## config.mk

```make
export PLATFORM = asap7
export DESIGN_NAME = mem_access_unit_flat
export DESIGN_NICKNAME = d
export VERILOG_FILES = /design/src/rtl/mem_access_unit_pkg.sv /design/src/rtl/mem_access_unit_if.sv /design/src/rtl/mem_access_unit_load_extract.sv /design/src/rtl/mem_access_unit.sv /design/src/flat_wrapper.sv
export SDC_FILE = /design/constraint.sdc
export NUM_CORES = 1
export LEC_CHECK = 0
export BUFFER_PORTS_ARGS = -buffer_cell BUFx2_ASAP7_75t_R
export CORE_UTILIZATION = 30
export CORNER = WC
export DETAILED_ROUTE_END_ITERATION = 10
export PLACE_DENSITY = 0.65
export SETUP_SLACK_MARGIN = 15.0
export SYNTH_ARGS = -nofsm -noshare
export SYNTH_HDL_FRONTEND = slang
export SYNTH_HIERARCHICAL = 1
export SYNTH_MINIMUM_KEEP_SIZE = 0
export SYNTH_SLANG_ARGS = --single-unit
```

## constraint.sdc

```tcl
# times in ps, capacitances in fF
create_clock -name clk -period 1170 [get_ports clk]
set_clock_uncertainty 10 [all_clocks]
set_input_delay 175.5 -clock clk [delete_from_list [all_inputs] [get_ports clk]]
set_output_delay 175.5 -clock clk [all_outputs]
set_load 5 [all_outputs]
```

## src/rtl/mem_access_unit_pkg.sv

```systemverilog
// mem_pkg: shared types and constants for the MEM-stage data-memory access unit.
//   - state_t         : access FSM states (IDLE, WAIT)
//   - MTR_*           : MemtoReg write-back source encodings
//   - TIMEOUT_DEFAULT : default ack wait limit in cycles
//   - LANE_B*         : byte-lane selects on address bits [1:0]
//   - sext8()         : sign-extend a byte to 32 bits
package mem_pkg;

  typedef enum logic {
    IDLE = 1'b0,
    WAIT = 1'b1
  } state_t;

  localparam logic [1:0] MTR_ALU = 2'b00;
  localparam logic [1:0] MTR_MEM = 2'b01;
  localparam logic [1:0] MTR_PC8 = 2'b10;

  localparam int unsigned TIMEOUT_DEFAULT = 16;

  localparam logic [1:0] LANE_B0 = 2'b00;  // bits  7:0
  localparam logic [1:0] LANE_B1 = 2'b01;  // bits 15:8
  localparam logic [1:0] LANE_B2 = 2'b10;  // bits 23:16
  localparam logic [1:0] LANE_B3 = 2'b11;  // bits 31:24

  function automatic logic [31:0] sext8(input logic [7:0] b);
    return {{24{b[7]}}, b};
  endfunction

endpackage

```

## src/rtl/mem_access_unit_if.sv

```systemverilog
// mem_access_unit_if: request/acknowledge data-memory bus.
//   dm_req   : access request            (master -> slave)
//   dm_we    : 1 = write                 (master -> slave)
//   dm_addr  : word-aligned address      (master -> slave)
//   dm_wdata : store data                (master -> slave)
//   dm_ack   : access complete           (slave -> master)
//   dm_rdata : read word, valid with ack (slave -> master)
interface mem_access_unit_if;
  logic        dm_req;
  logic        dm_we;
  logic [31:0] dm_addr;
  logic [31:0] dm_wdata;
  logic        dm_ack;
  logic [31:0] dm_rdata;

  modport master (
    output dm_req, dm_we, dm_addr, dm_wdata,
    input  dm_ack, dm_rdata
  );

  modport slave (
    input  dm_req, dm_we, dm_addr, dm_wdata,
    output dm_ack, dm_rdata
  );
endinterface

```

## src/rtl/mem_access_unit_load_extract.sv

```systemverilog
// load_extract: combinational load-data formatting.
//   i_rdata   : raw word from memory
//   i_addr_lo : byte offset (address bits [1:0])
//   i_lb      : 1 = lb (selected byte, sign-extended), 0 = lw (word as-is)
//   o_data    : formatted load data
module load_extract
  import mem_pkg::*;
(
  input  logic [31:0] i_rdata,
  input  logic [1:0]  i_addr_lo,
  input  logic        i_lb,
  output logic [31:0] o_data
);

  logic [7:0] w_byte;

  always_comb begin
    w_byte = '0;
    case (i_addr_lo)
      LANE_B0: w_byte = i_rdata[7:0];
      LANE_B1: w_byte = i_rdata[15:8];
      LANE_B2: w_byte = i_rdata[23:16];
      LANE_B3: w_byte = i_rdata[31:24];
      default: w_byte = '0;
    endcase
    o_data = i_lb ? sext8(w_byte) : i_rdata;
  end

endmodule

```

## src/rtl/mem_access_unit.sv

```systemverilog
// mem_access_unit: MEM-stage data-memory access unit.
//   clk, reset       : pipeline clock, synchronous active-high reset
//   MEM_*            : EX/MEM register outputs (control, Rw, ALUOut, Op2, PCplus8)
//   dm               : data-memory bus (master side)
//   stall            : freeze PC, IF/ID, ID/EX, EX/MEM while an access is outstanding
//   WB_*             : registered MEM/WB values
//   bus_err          : sticky flag, set when an access times out
//   stall_cnt        : total stall cycles (wraps)
module mem_access_unit
  import mem_pkg::*;
#(
  parameter int unsigned TIMEOUT = TIMEOUT_DEFAULT
) (
  input  logic               clk,
  input  logic               reset,
  input  logic               MEM_MemRead,
  input  logic               MEM_MemWrite,
  input  logic               MEM_RegWrite,
  input  logic               MEM_LbOp,
  input  logic [1:0]         MEM_MemtoReg,
  input  logic [4:0]         MEM_Rw,
  input  logic [31:0]        MEM_ALUOut,
  input  logic [31:0]        MEM_Op2,
  input  logic [31:0]        MEM_PCplus8,
  mem_access_unit_if.master  dm,
  output logic               stall,
  output logic               WB_RegWrite,
  output logic [1:0]         WB_MemtoReg,
  output logic [4:0]         WB_Rw,
  output logic [31:0]        WB_ALUOut,
  output logic [31:0]        WB_MemData,
  output logic [31:0]        WB_PCplus8,
  output logic               bus_err,
  output logic [31:0]        stall_cnt
);

  localparam int unsigned CW = (TIMEOUT > 2) ? $clog2(TIMEOUT) : 1;

  state_t          r_state;
  logic [CW-1:0]   r_wait_cnt;

  logic            w_acc;
  logic            w_timeout;
  logic            w_complete;
  logic            w_req;
  logic [31:0]     w_load;
  logic [31:0]     w_memdata;

  assign w_acc = MEM_MemRead | MEM_MemWrite;

  // An ack arriving in the final wait cycle is a normal completion, not a timeout.
  assign w_timeout  = (r_state == WAIT) && (r_wait_cnt == CW'(TIMEOUT - 1)) && !dm.dm_ack;
  assign w_complete = dm.dm_ack | w_timeout;

  // Request is held for the whole WAIT state; address/data come straight from
  // the EX/MEM inputs, which upstream holds constant while stalled.
  assign w_req = (r_state == WAIT) | w_acc;

  always_comb begin
    dm.dm_req   = ~reset & w_req;
    dm.dm_we    = ~reset & w_req & MEM_MemWrite;
    dm.dm_addr  = {MEM_ALUOut[31:2], 2'b00};
    dm.dm_wdata = MEM_Op2;
    stall       = ~reset & w_acc & ~w_complete;
  end

  load_extract u_load_extract (
    .i_rdata   (dm.dm_rdata),
    .i_addr_lo (MEM_ALUOut[1:0]),
    .i_lb      (MEM_LbOp),
    .o_data    (w_load)
  );

  assign w_memdata = w_timeout ? '0 : w_load;

  always_ff @(posedge clk) begin
    if (reset) begin
      r_state     <= IDLE;
      r_wait_cnt  <= '0;
      WB_RegWrite <= 1'b0;
      WB_MemtoReg <= '0;
      WB_Rw       <= '0;
      WB_ALUOut   <= '0;
      WB_MemData  <= '0;
      WB_PCplus8  <= '0;
      bus_err     <= 1'b0;
      stall_cnt   <= '0;
    end else begin
      case (r_state)
        IDLE: begin
          r_wait_cnt <= '0;
          if (w_acc && !dm.dm_ack) r_state <= WAIT;
        end
        WAIT: begin
          if (w_complete) begin
            r_state    <= IDLE;
            r_wait_cnt <= '0;
          end else begin
            r_wait_cnt <= r_wait_cnt + CW'(1);
          end
        end
        default: begin
          r_state    <= IDLE;
          r_wait_cnt <= '0;
        end
      endcase

      if (w_timeout) bus_err <= 1'b1;

      if (stall) begin
        stall_cnt   <= stall_cnt + 32'd1;
        WB_RegWrite <= 1'b0;
      end else begin
        WB_RegWrite <= MEM_RegWrite;
        WB_MemtoReg <= MEM_MemtoReg;
        WB_Rw       <= MEM_Rw;
        WB_ALUOut   <= MEM_ALUOut;
        WB_MemData  <= w_memdata;
        WB_PCplus8  <= MEM_PCplus8;
      end
    end
  end

endmodule

```

## src/flat_wrapper.sv

```systemverilog
// flat-port wrapper written by rule: the top's interface ports become plain ports
module mem_access_unit_flat import mem_pkg::*;
#(
  parameter int unsigned TIMEOUT = TIMEOUT_DEFAULT
)
  (clk, reset, MEM_MemRead, MEM_MemWrite, MEM_RegWrite, MEM_LbOp, MEM_MemtoReg, MEM_Rw, MEM_ALUOut, MEM_Op2, MEM_PCplus8, stall, WB_RegWrite, WB_MemtoReg, WB_Rw, WB_ALUOut, WB_MemData, WB_PCplus8, bus_err, stall_cnt, dm_dm_req, dm_dm_we, dm_dm_addr, dm_dm_wdata, dm_dm_ack, dm_dm_rdata);
  mem_access_unit_if dm_i ();
  input  logic clk;
  input  logic reset;
  input  logic MEM_MemRead;
  input  logic MEM_MemWrite;
  input  logic MEM_RegWrite;
  input  logic MEM_LbOp;
  input  logic [1:0] MEM_MemtoReg;
  input  logic [4:0] MEM_Rw;
  input  logic [31:0] MEM_ALUOut;
  input  logic [31:0] MEM_Op2;
  input  logic [31:0] MEM_PCplus8;
  output logic stall;
  output logic WB_RegWrite;
  output logic [1:0] WB_MemtoReg;
  output logic [4:0] WB_Rw;
  output logic [31:0] WB_ALUOut;
  output logic [31:0] WB_MemData;
  output logic [31:0] WB_PCplus8;
  output logic bus_err;
  output logic [31:0] stall_cnt;
  output wire logic [$bits(dm_i.dm_req)-1:0] dm_dm_req;
  output wire logic [$bits(dm_i.dm_we)-1:0] dm_dm_we;
  output wire logic [$bits(dm_i.dm_addr)-1:0] dm_dm_addr;
  output wire logic [$bits(dm_i.dm_wdata)-1:0] dm_dm_wdata;
  input wire logic [$bits(dm_i.dm_ack)-1:0] dm_dm_ack;
  input wire logic [$bits(dm_i.dm_rdata)-1:0] dm_dm_rdata;
  assign dm_dm_req = dm_i.dm_req;
  assign dm_dm_we = dm_i.dm_we;
  assign dm_dm_addr = dm_i.dm_addr;
  assign dm_dm_wdata = dm_i.dm_wdata;
  assign dm_i.dm_ack = dm_dm_ack;
  assign dm_i.dm_rdata = dm_dm_rdata;
  mem_access_unit #(.TIMEOUT(TIMEOUT)) u_core (.clk(clk), .reset(reset), .MEM_MemRead(MEM_MemRead), .MEM_MemWrite(MEM_MemWrite), .MEM_RegWrite(MEM_RegWrite), .MEM_LbOp(MEM_LbOp), .MEM_MemtoReg(MEM_MemtoReg), .MEM_Rw(MEM_Rw), .MEM_ALUOut(MEM_ALUOut), .MEM_Op2(MEM_Op2), .MEM_PCplus8(MEM_PCplus8), .dm(dm_i), .stall(stall), .WB_RegWrite(WB_RegWrite), .WB_MemtoReg(WB_MemtoReg), .WB_Rw(WB_Rw), .WB_ALUOut(WB_ALUOut), .WB_MemData(WB_MemData), .WB_PCplus8(WB_PCplus8), .bus_err(bus_err), .stall_cnt(stall_cnt));
endmodule
```

# Word level (Yosys, flattened, before mapping)
# Cells that the tools add are included.
# classes
n_addsub,2
bitwise,10
n_eq_ne,4
muxes,8
n_reduce_logical,6
# ops
operator,count
$mux W32,2
$add A32 B1 Y32 const B,1
$pmux W8 S4,1
$pmux W4 S2,1
$add A4 B1 Y4 const B,1
$and A1 B1 Y1,4
$eq A2 B2 Y1 const B,2
$eq A4 B4 Y1 const B,1
$mux W4,1
$logic_and A1 B1 Y1,3
$not A1 Y1,3
$or A1 B1 Y1,3
$eq A2 B1 Y1 const B,1
$logic_not A2 Y1,1
$mux W1,2
$pmux W1 S2,1
$reduce_or A2 Y1,1
$logic_not A1 Y1,1
# word_totals
wordCells,40
register_bits,142
out_inout_bits,204

# Longest topological paths before layout
# Gate-level depths: netlist of run 1.
# depth
word_depth,7
ltp_mapped,9
mapped_depth_nobuf,6

# Cells and area by module
# The synthesis of run 1 kept the hierarchy.
# by_module_without_submodules
module,area_each_um2,seq_area_each_um2,instances,cells_each
mem_access_unit,95.441,41.407,1,785
load_extract,9.521,0.000,1,77

# Worst setup path before layout of run 1
# OpenSTA, ideal clock, no wires.
# synth_path
kind,input to output
startpoint,in dm_dm_ack
endpoint,out stall
n_path_buf,2
path_slack_ps,569.1
stages,6
t_required_ps,984.5
arrival_ps,415.4
cell_sequence,INVx1 NAND2x2 OR3x2 INVx2 BUFx2 BUFx2
# synth_via
elab_chain_len,5
# synth_lines
item,line,source
start: declaration,flat_wrapper.sv:32,input wire logic [$bits(dm_i.dm_ack)-1:0] dm_dm_ack;
$logic_not A1 Y1,mem_access_unit.sv:52,assign w_timeout = (r_state == WAIT) && (r_wait_cnt == CW'(TIMEOUT - 1)) && !dm.dm_ack;
$logic_and A1 B1 Y1,mem_access_unit.sv:52,
$or A1 B1 Y1 *,mem_access_unit.sv:53,assign w_complete = dm.dm_ack | w_timeout;
$not A1 Y1 *,mem_access_unit.sv:64,stall = ~reset & w_acc & ~w_complete;
$and A1 B1 Y1 *,mem_access_unit.sv:64,
end: declaration,flat_wrapper.sv:19,output logic stall;
# Mark *: on every way between the ends. The rest lies on a longest branch, timed or not.

# Worst setup path in the final report of run 1
# layout_path
startpoint,reg u_core.r_wait_cnt[0]
endpoint,out stall
# layout_via
elab_chain_len,6
# layout_lines
item,line,source
start: declaration,mem_access_unit.sv:40,logic [CW-1:0] r_wait_cnt;
start signal: assignment,mem_access_unit.sv:99,r_wait_cnt <= r_wait_cnt + CW'(1);
$eq A4 B4 Y1,mem_access_unit.sv:52,
$logic_and A1 B1 Y1 (2 in series),mem_access_unit.sv:52,
$or A1 B1 Y1,mem_access_unit.sv:53,
$not A1 Y1,mem_access_unit.sv:64,
$and A1 B1 Y1,mem_access_unit.sv:64,
# Every way passes these cells.

==> results of run 1 <==
==> kinds of logic (layout without fill, tap and decap cells) <==
logic type | after synthesis | count (layout)
compound gates | 175 | 175
xor+xnor | 11 | 11
buf+inv | 332 | 457
flops | 142 | 142
other cells | 1 | 2
simple gates | 201 | 201
==> critical path: stages (launching register included) <==
cell and delay [ps]:
DFFHQNx1 103, OR5x1 104, NAND2x2 62, OR3x2 115, INVx4 98, BUFx2 75
==> cell usage in the layout (no fill, tap or decap), types with 3 or more instances in the layout <==
| cell | count |
|---|---|
| OR5x1 | 11 |
| AND3x1 | 12 |
| NOR3x1 | 3 |
| INVx3 | 5 |
| OR4x1 | 9 |
| OR4x2 | 7 |
| INVx1 | 140 |
| NOR2x1 | 8 |
| OA21x2 | 5 |
| AO222x2 | 25 |
| AO21x1 | 8 |
| OR2x2 | 87 |
| AND2x2 | 22 |
| OR3x1 | 24 |
| OA222x2 | 7 |
| BUFx2 | 281 |
| BUFx10 | 19 |
| NAND2x1 | 11 |
| OAI21x1 | 16 |
| XNOR2x2 | 9 |
| OA211x2 | 71 |
| AO22x1 | 32 |
| DFFHQNx1 | 142 |
| AOI21x1 | 8 |
| BUFx4f | 4 |
==> power by group through the flow <==
stage	Clock (mW)	Sequential (mW)	Combinational, mW
finish	0.121	0.123	0.0583
global route	0.126	0.123	0.0608
global placement	0	0.126	0.0582
floorplan	0	0.126	0.0513
detailed placement	0	0.126	0.0583
CTS	0.123	0.123	0.0585
==> worst max path at each step <==
stage                                     from  endpoint  cells after the start
2_1_floorplan                        dm_dm_ack     stall                      6
3_3_place_gp                             reset     stall                      4
3_5_place_dp                             reset     stall                      4
4_1_cts        u_core/r_wait_cnt[0]$_SDFF_PP0_     stall                      5
5_1_grt        u_core/r_wait_cnt[0]$_SDFF_PP0_     stall                      5
6_report       u_core/r_wait_cnt[0]$_SDFF_PP0_     stall                      5
==> sequential cells by signal (all words and copies together), names as in the netlist <==
name / flops
u_core/WB_PCplus8: 32
u_core/WB_MemtoReg: 2
u_core/WB_RegWrite: 1
u_core/bus_err: 1
u_core/stall_cnt: 32
u_core/r_state: 1
u_core/WB_Rw: 5
u_core/WB_ALUOut: 32
u_core/r_wait_cnt: 4
u_core/WB_MemData: 32
==> final cells by class <==
class                           instances  area [µm²]
Clock buffer                           26        5.32
Tie cell                                2      0.0875
Clock inverter                          5       0.408
Multi-Input combinational cell        387        43.0
Tap cell                              136        3.97
Fill cell                            1606         221
Inverter                              144        6.40
Timing Repair Buffer                  282        20.6
Sequential cell                       142        41.4
==> metrics by stage <==
step           hold WS, ps  std cells  total power [mW]
2_1_floorplan         66.3        863             0.178
3_3_place_gp          69.2       1093             0.185
3_5_place_dp          71.0       1093             0.185
4_1_cts               60.9       1124             0.304
5_1_grt               55.9       1124             0.310
6_report              67.5       1124             0.302
==> layer usage <==
metal,vias to the layer above,wire (µm),part of all wire,GRT usage
M1,2975,-,-,-
M2,3921,1030,0.42,0.158
M3,558,985,0.40,0.111
M4,194,316,0.13,0.0403
M5,6,124,0.050,0.0260
M6,0,2,0.00081,0.000727
M7,-,0,0,0
==> results_dict.tcl, run 1 <==
set metrics [dict create \
    outcome "complete, no violations" \
    clockBufferDepth 2 \
    nets 1118 \
    dp_slack_ps 381 \
    synthToLayoutAreaGrowth_pct 15.4 \
    fin_ws_ps 283 \
    num_rows 68 \
    design_area_um2 121 \
    antenna_left 0 \
    worstPathRequired_ps 985 \
    avgSynthCellArea_um2 0.122 \
    cts_tree "built" \
    slew-limit-headroom 0.144 \
    min_period_ps 887 \
    yosysMostFrequentCell "BUFx2" \
    die_y_um 20.7 \
    grt_pass1_vias 7071 \
    routedWlPerCell_um 2.19 \
    synth_top_area_share 0.394 \
    route.vias.total 7654 \
    synthXorXnorAreaFrac 0.0168 \
    placed_cell_area_um2 115 \
    die_w_um 20.7 \
    synth-compound-area-share 0.214 \
    first_pass_iters 5 \
    grt_overflow 0 \
    grt_pass1_wl_um 3690 \
    p_clk_frac 0.400 \
    clock_latency_ps 126 \
    endpoint_kind "output pin" \
    gp_congestion 0.550 \
    drive_above_1_share 0.567 \
    finalSetupTns_ps 0 \
    r2r_setup_slack_ps 438 \
    rr_endpoint "u_core/WB_PCplus8[28]$_SDFFE_PP0N_" \
    diodes 0 \
    drv_cap 0 \
    synthDistinctLibCells 34 \
    hold_path.class "input pin to flip-flop" \
    port_buffers 279 \
    min_delay_worst_endpoint "u_core/WB_RegWrite$_SDFF_PP0_" \
    wirelength_um 2460 \
    synth.area.top_cells "DFFHQNx1, BUFx2, OA211x2, OR2x2, INVx1" \
    timing.rr.start "u_core/r_wait_cnt[0]$_SDFF_PP0_" \
    synth-simple-area-share 0.178 \
    synth-seq-area-share 0.394 \
    dieArea_um2 429 \
    critPathKind "flip-flop to output pin" \
    worst_ir_drop_vdd_v 0.000830 \
    postCtsHoldBufs 0 \
    cp_max_fo 53 \
    seq_power_share 0.407 \
    clock-sinks 142 \
    h-tree-depth 4 \
    hold_viol_final 0 \
    synthArstFlopShare 0 \
    setup_viol 0 \
    core_um2 342 \
    slew_viol_final 0 \
    grt_max_degree 55 \
    start_util 0.307 \
    p_switching_mw 0.0797 \
    max_freq_mhz 1130 \
    ys_seq_elements 142 \
    hold_depth 2 \
    synth_flop_cell "DFFHQNx1" \
    finalCritPeriodShare 0.758 \
    p_per_area_nw_per_um2 2490 \
    grtUsageTotal 0.0675 \
    synth_warnings 34 \
    synth_area_leader_cell "DFFHQNx1" \
    swShare 0.264 \
    ios 346 \
    cts.repair.resized 0 \
    postCtsSetupBuffers 0 \
    r2r_cells 7 \
    synthAdderAreaFrac 0 \
    synthCells 862 \
    final_core_util 0.354 \
    root_buffer "BUFx4" \
    viasPerCell 6.81 \
    synthTopCellsByCount "BUFx2, DFFHQNx1, INVx1" \
    synth_comb_area_leader "compound AO/OA/AOI/OAI gates" \
    rsz0062_at_grt "false" \
    worstPathArrival_ps 701 \
    syn-cell-area_um2 105 \
    holdCritStartpoint "MEM_RegWrite" \
    p_leak_nw 1470 \
    path_clk_slew_ps 22 \
    drc 0 \
    cts_made_buffers 17 \
    p_int_mw 0.221 \
    dr.first_iter.drc_count 217 \
    crit_path_start_kind "flip-flop" \
    combPwrFrac 0.193 \
    worstMarginPinSlew_ps 274 \
    dp_hpwl_um 1810 \
]
No activity file was read; power rests on OpenSTA's default activity.
==> inputs of run 2 (changes only) <==
Settings changed: ABC_AREA set to 1, PLACE_DENSITY 0.65 to 0.66.
Clock period 1170 ps to 750 ps, I/O delays scaled along.
==> results_dict.tcl, run 2 <==
set metrics [dict create \
    setup_viol 0 \
    clock-sinks 142 \
    ios 346 \
    nets 1324 \
    hold_path.class "input pin to flip-flop" \
    p_switching_mw 0.133 \
    dieArea_um2 459 \
    clock_latency_ps 126 \
    cts.repair.resized 0 \
    p_leak_nw 1620 \
    p_per_area_nw_per_um2 3460 \
    critPathKind "flip-flop to output pin" \
    finalSetupTns_ps 0 \
    antenna_left 0 \
    synthTopCellsByCount "INVx1, OA21x2, DFFHQNx1" \
    viasPerCell 6.29 \
    diodes 0 \
    wirelength_um 2760 \
    die_w_um 21.4 \
    avgSynthCellArea_um2 0.116 \
    drive_above_1_share 0.461 \
    rsz0062_at_grt "false" \
    p_clk_frac 0.379 \
    dr.first_iter.drc_count 203 \
    final_core_util 0.366 \
    start_util 0.305 \
    hold-worst-slack_ps 11.7 \
    worstPathRequired_ps 628 \
    crit_path_start_kind "flip-flop" \
    outcome "complete, no violations" \
    synth_flop_cell "DFFHQNx1" \
    synthCells 980 \
    grt_pass1_vias 7866 \
    route.vias.total 8397 \
    combPwrFrac 0.214 \
    drc 0 \
    p_int_mw 0.336 \
    port_buffers 279 \
    worstMarginPinSlew_ps 258 \
    synth_area_leader_cell "DFFHQNx1" \
    worst_ir_drop_vdd_v 0.00132 \
    syn-cell-area_um2 113 \
    synthToLayoutAreaGrowth_pct 20.0 \
    grt_pass1_wl_um 4120 \
    cts_made_buffers 17 \
    num_rows 71 \
    die_y_um 21.4 \
    synth-seq-area-share 0.365 \
    grt_max_degree 102 \
    grtUsageTotal 0.0709 \
    synth_warnings 34 \
    grt_overflow 0 \
    root_buffer "BUFx4" \
    cts_tree "built" \
    cp_max_fo 48 \
    hold_viol_final 0 \
    yosysMostFrequentCell "INVx1" \
    first_pass_iters 3 \
    seq_power_share 0.407 \
    endpoint_kind "output pin" \
    clockBufferDepth 2 \
    swShare 0.283 \
    wl_m2_um 1100 \
    m4WireLength_um 295 \
    min_period_ps 657 \
    layout_common_cells "BUFx2, INVx1, OA21x2" \
    finalCritPeriodShare 0.876 \
    worstPathArrival_ps 534 \
    path_clk_slew_ps 25 \
    gp_congestion 0.551 \
    synth_top_area_share 0.365 \
    ys_seq_elements 142 \
    core_um2 372 \
    max_freq_mhz 1520 \
    synth.area.top_cells "DFFHQNx1, OA21x2, NAND2x1, NOR2x1, INVx1" \
    m3_wirelength_um 1150 \
    routedWlPerCell_um 2.06 \
    h-tree-depth 4 \
    synthDistinctLibCells 31 \
    slew-limit-headroom 0.193 \
    synthArstFlopShare 0 \
    drv_cap 0 \
    final_common_cell "BUFx2" \
    slew_viol_final 0 \
    dp_hpwl_um 2040 \
]
## run 2: cell types whose count changed in the layout (fill, tap and decap cells not counted), sizes merged, moves of 22 or more
cell	delta
OA211	-71
AO222	-25
OR2	-85
OA21	+142
OR3	-22
INV	+50
NOR2	+97
NAND2	+103
## run 2: what timing repair did
item | 4_1_cts | 5_1_grt
hold buffers | 1 | 5
setup buffers | 0 | 0
hold endpoints to repair | 1 | 5
## run 2: path summary, 6_finish.rpt
check	slack, ps	to	cells after the start	from
hold reg to reg	88	u_core/WB_MemData[17]$_SDFFE_PP0N_	2	u_core/WB_MemData[17]$_SDFFE_PP0N_
hold / removal	12	u_core/WB_Rw[4]$_SDFFE_PP0N_	2	MEM_Rw[4]
setup / recovery	93	stall	5	u_core/r_wait_cnt[1]$_SDFF_PP0_
setup reg to reg	204	u_core/WB_MemData[0]$_SDFFE_PP0N_	6	u_core/r_wait_cnt[1]$_SDFF_PP0_
## run 2: cell families (layout without fill, tap and decap cells)
logic type,count (synthesis),count (layout),share of synthesized area
buffers and inverters,304,517,0.153
and+or+nand+nor,291,291,0.240
AOI/OAI and AO/OA,239,239,0.237
DFF,142,142,0.365
xor gates and xnor gates,3,3,0.00425
other,1,2,0.000386
## run 2: final cells by class
type                            count  area [µm²]
Clock buffer                       25        4.84
Clock inverter                      6       0.510
Fill cell                        1835         236
Inverter                          193        8.60
Multi-Input combinational cell    533        54.6
Sequential cell                   142        41.4
Tap cell                          142        4.14
Tie cell                            2      0.0875
Timing Repair Buffer              293        21.8
## run 2: through the flow
| stage | power (mW) | area, µm² | worst slack (ps) | instances |
|---|---|---|---|---|
| 2_1_floorplan | 0.278 | 113 | 279 | 981 |
| 3_3_place_gp | 0.298 | 130 | 127 | 1298 |
| 3_5_place_dp | 0.298 | 130 | 129 | 1298 |
| 4_1_cts | 0.474 | 135 | 94.3 | 1330 |
| 5_1_grt | 0.485 | 136 | 62.9 | 1336 |
| 6_report | 0.471 | 136 | 93.2 | 1336 |
## run 2: per-layer routing
layer | GRT usage | share of wire | up-vias
M4 | 0.0304 | 0.11 | 211
M2 | 0.162 | 0.40 | 4293
M1 | - | - | 3367
M6 | 0.00383 | 0.0047 | 0
M5 | 0.0346 | 0.069 | 22
M3 | 0.123 | 0.42 | 504
M7 | 0 | 0 | -
## run 2: worst max-delay path: stages, from the launching register on
cell and delay, ps:
DFFHQNx1 96, NOR3x1 46, AOI21x1 61, NAND2x2 37, INVx5 60, BUFx2 74
## run 2: power by group through the flow
stage	combinational [mW]	sequential (mW)	clock (mW)
final	0.101	0.191	0.178
after CTS	0.101	0.191	0.181
after global routing	0.105	0.192	0.187
after detailed placement	0.101	0.197	0
after floorplan	0.0813	0.197	0
after global placement	0.101	0.197	0
==> inputs of run 3 (changes only) <==
Settings changed: CTS_BUF_LIST set to BUFx2_ASAP7_75t_R BUFx4_ASAP7_75t_R BUFx8_ASAP7_75t_R.
==> results_dict.tcl, run 3 (synthesis results as in run 2) <==
set metrics [dict create \
    final_common_cell "BUFx2" \
    critPathKind "flip-flop to output pin" \
    route.vias.total 8389 \
    fin_ws_ps 104 \
    endpoint_kind "output pin" \
    multi_input_area_um2 54.6 \
    finalSetupTns_ps 0 \
    clock-sinks 142 \
    dp_slack_ps 129 \
    diodes 0 \
    crit_path_start_kind "flip-flop" \
    start_util 0.305 \
    slew_viol_final 0 \
    ios 346 \
    grt_max_degree 102 \
    worstPathRequired_ps 628 \
    first_pass_iters 3 \
    dieArea_um2 459 \
    p_leak_nw 1590 \
    grt_pass1_wl_um 4120 \
    cp_max_fo 48 \
    rsz0062_at_grt "false" \
    final_core_util 0.362 \
    dr.first_iter.drc_count 166 \
    gp_congestion 0.551 \
    dp_hpwl_um 2040 \
    worst_ir_drop_vdd_v 0.00127 \
    setup_viol 0 \
    nets 1319 \
    p_total_mw 0.434 \
    final.fill_count 1851 \
    root_buffer "BUFx4" \
    clockBufferDepth 2 \
    drv_cap 0 \
    drive_above_1_share 0.459 \
    grt_pass1_vias 7857 \
    synthToLayoutAreaGrowth_pct 18.7 \
    hold-worst-slack_ps 18.2 \
    finalCritPeriodShare 0.862 \
    grtUsageTotal 0.0709 \
    hold_path.class "input pin to flip-flop" \
    h-tree-depth 4 \
    drc 0 \
    worstMarginPinSlew_ps 266 \
    max_freq_mhz 1550 \
    path_clk_slew_ps 29 \
    die_w_um 21.4 \
    hold_viol_final 0 \
    worstPathArrival_ps 524 \
    cts_tree "built" \
    die_y_um 21.4 \
    use_m3 0.123 \
    m4_usage 0.0305 \
    cts_made_buffers 17 \
    min_period_ps 646 \
    grt_overflow 0 \
    layout_common_cells "BUFx2, INVx1, OA21x2" \
    use_m2 0.161 \
    viasPerCell 6.30 \
    clock_latency_ps 117 \
    antenna_left 0 \
    routedWlPerCell_um 2.07 \
    port_buffers 279 \
    slew-limit-headroom 0.168 \
    num_rows 71 \
    outcome "complete, no violations" \
    regArea_um2 41.4 \
    core_um2 372 \
    wirelength_um 2750 \
    p_per_area_nw_per_um2 3230 \
    grt-busiest-layer "M2" \
]
run 3: cell count changes in the layout (fill, tap and decap cells not counted), sizes merged:
cell  before  now
INV      199  203
BUF      318  309
run 3: through the flow:
step,cell area [µm²],cells
after global placement,130,1298
after CTS,134,1329
final,135,1331
after global routing,135,1331
after detailed placement,130,1298
after floorplan,113,981
run 3: worst paths after layout:
kind,cells past startpoint,from,slack (ps),endpoint
hold reg to reg,2,u_core/WB_MemData[17]$_SDFFE_PP0N_,88,u_core/WB_MemData[17]$_SDFFE_PP0N_
setup reg to reg,6,u_core/r_wait_cnt[1]$_SDFF_PP0_,206,u_core/WB_MemData[0]$_SDFFE_PP0N_
hold / removal,2,MEM_PCplus8[31],18,u_core/WB_PCplus8[31]$_SDFFE_PP0N_
setup / recovery,5,u_core/r_wait_cnt[1]$_SDFF_PP0_,104,stall
run 3: per-layer routing:
layer,up-vias,wire (µm)
M7,-,0
M6,0,13
M5,22,194
M4,213,294
M3,484,1150
M2,4313,1100
M1,3357,-
run 3: power breakdown:
part           internal [mW]  switching (mW)
registers              0.188         0.00286
clock network         0.0743          0.0683
logic                 0.0408          0.0586
run 3: area by class of cell:
class / instances / share of cell area
timing repair buffer: 288 / 0.160
tie: 2 / 0.000650
clock buffer: 21 / 0.0260
tap: 142 / 0.0308
multi-input combinational: 533 / 0.406
inverter: 193 / 0.0639
sequential: 142 / 0.308
clock inverter: 10 / 0.00574
run 3: worst max-delay path, cell delays in order, from the launching register on:
cell and delay, ps:
DFFHQNx1 97, NOR3x1 46, AOI21x1 61, NAND2x2 37, INVx5 62, BUFx2 74
run 3: timing repair:
action / 4_1_cts / 5_1_grt
setup buffers: 0 / 0
resized for setup: 0 / 0
setup endpoints to repair: 0 / 0
hold endpoints to repair: 0 / 1
hold buffers: 0 / 1
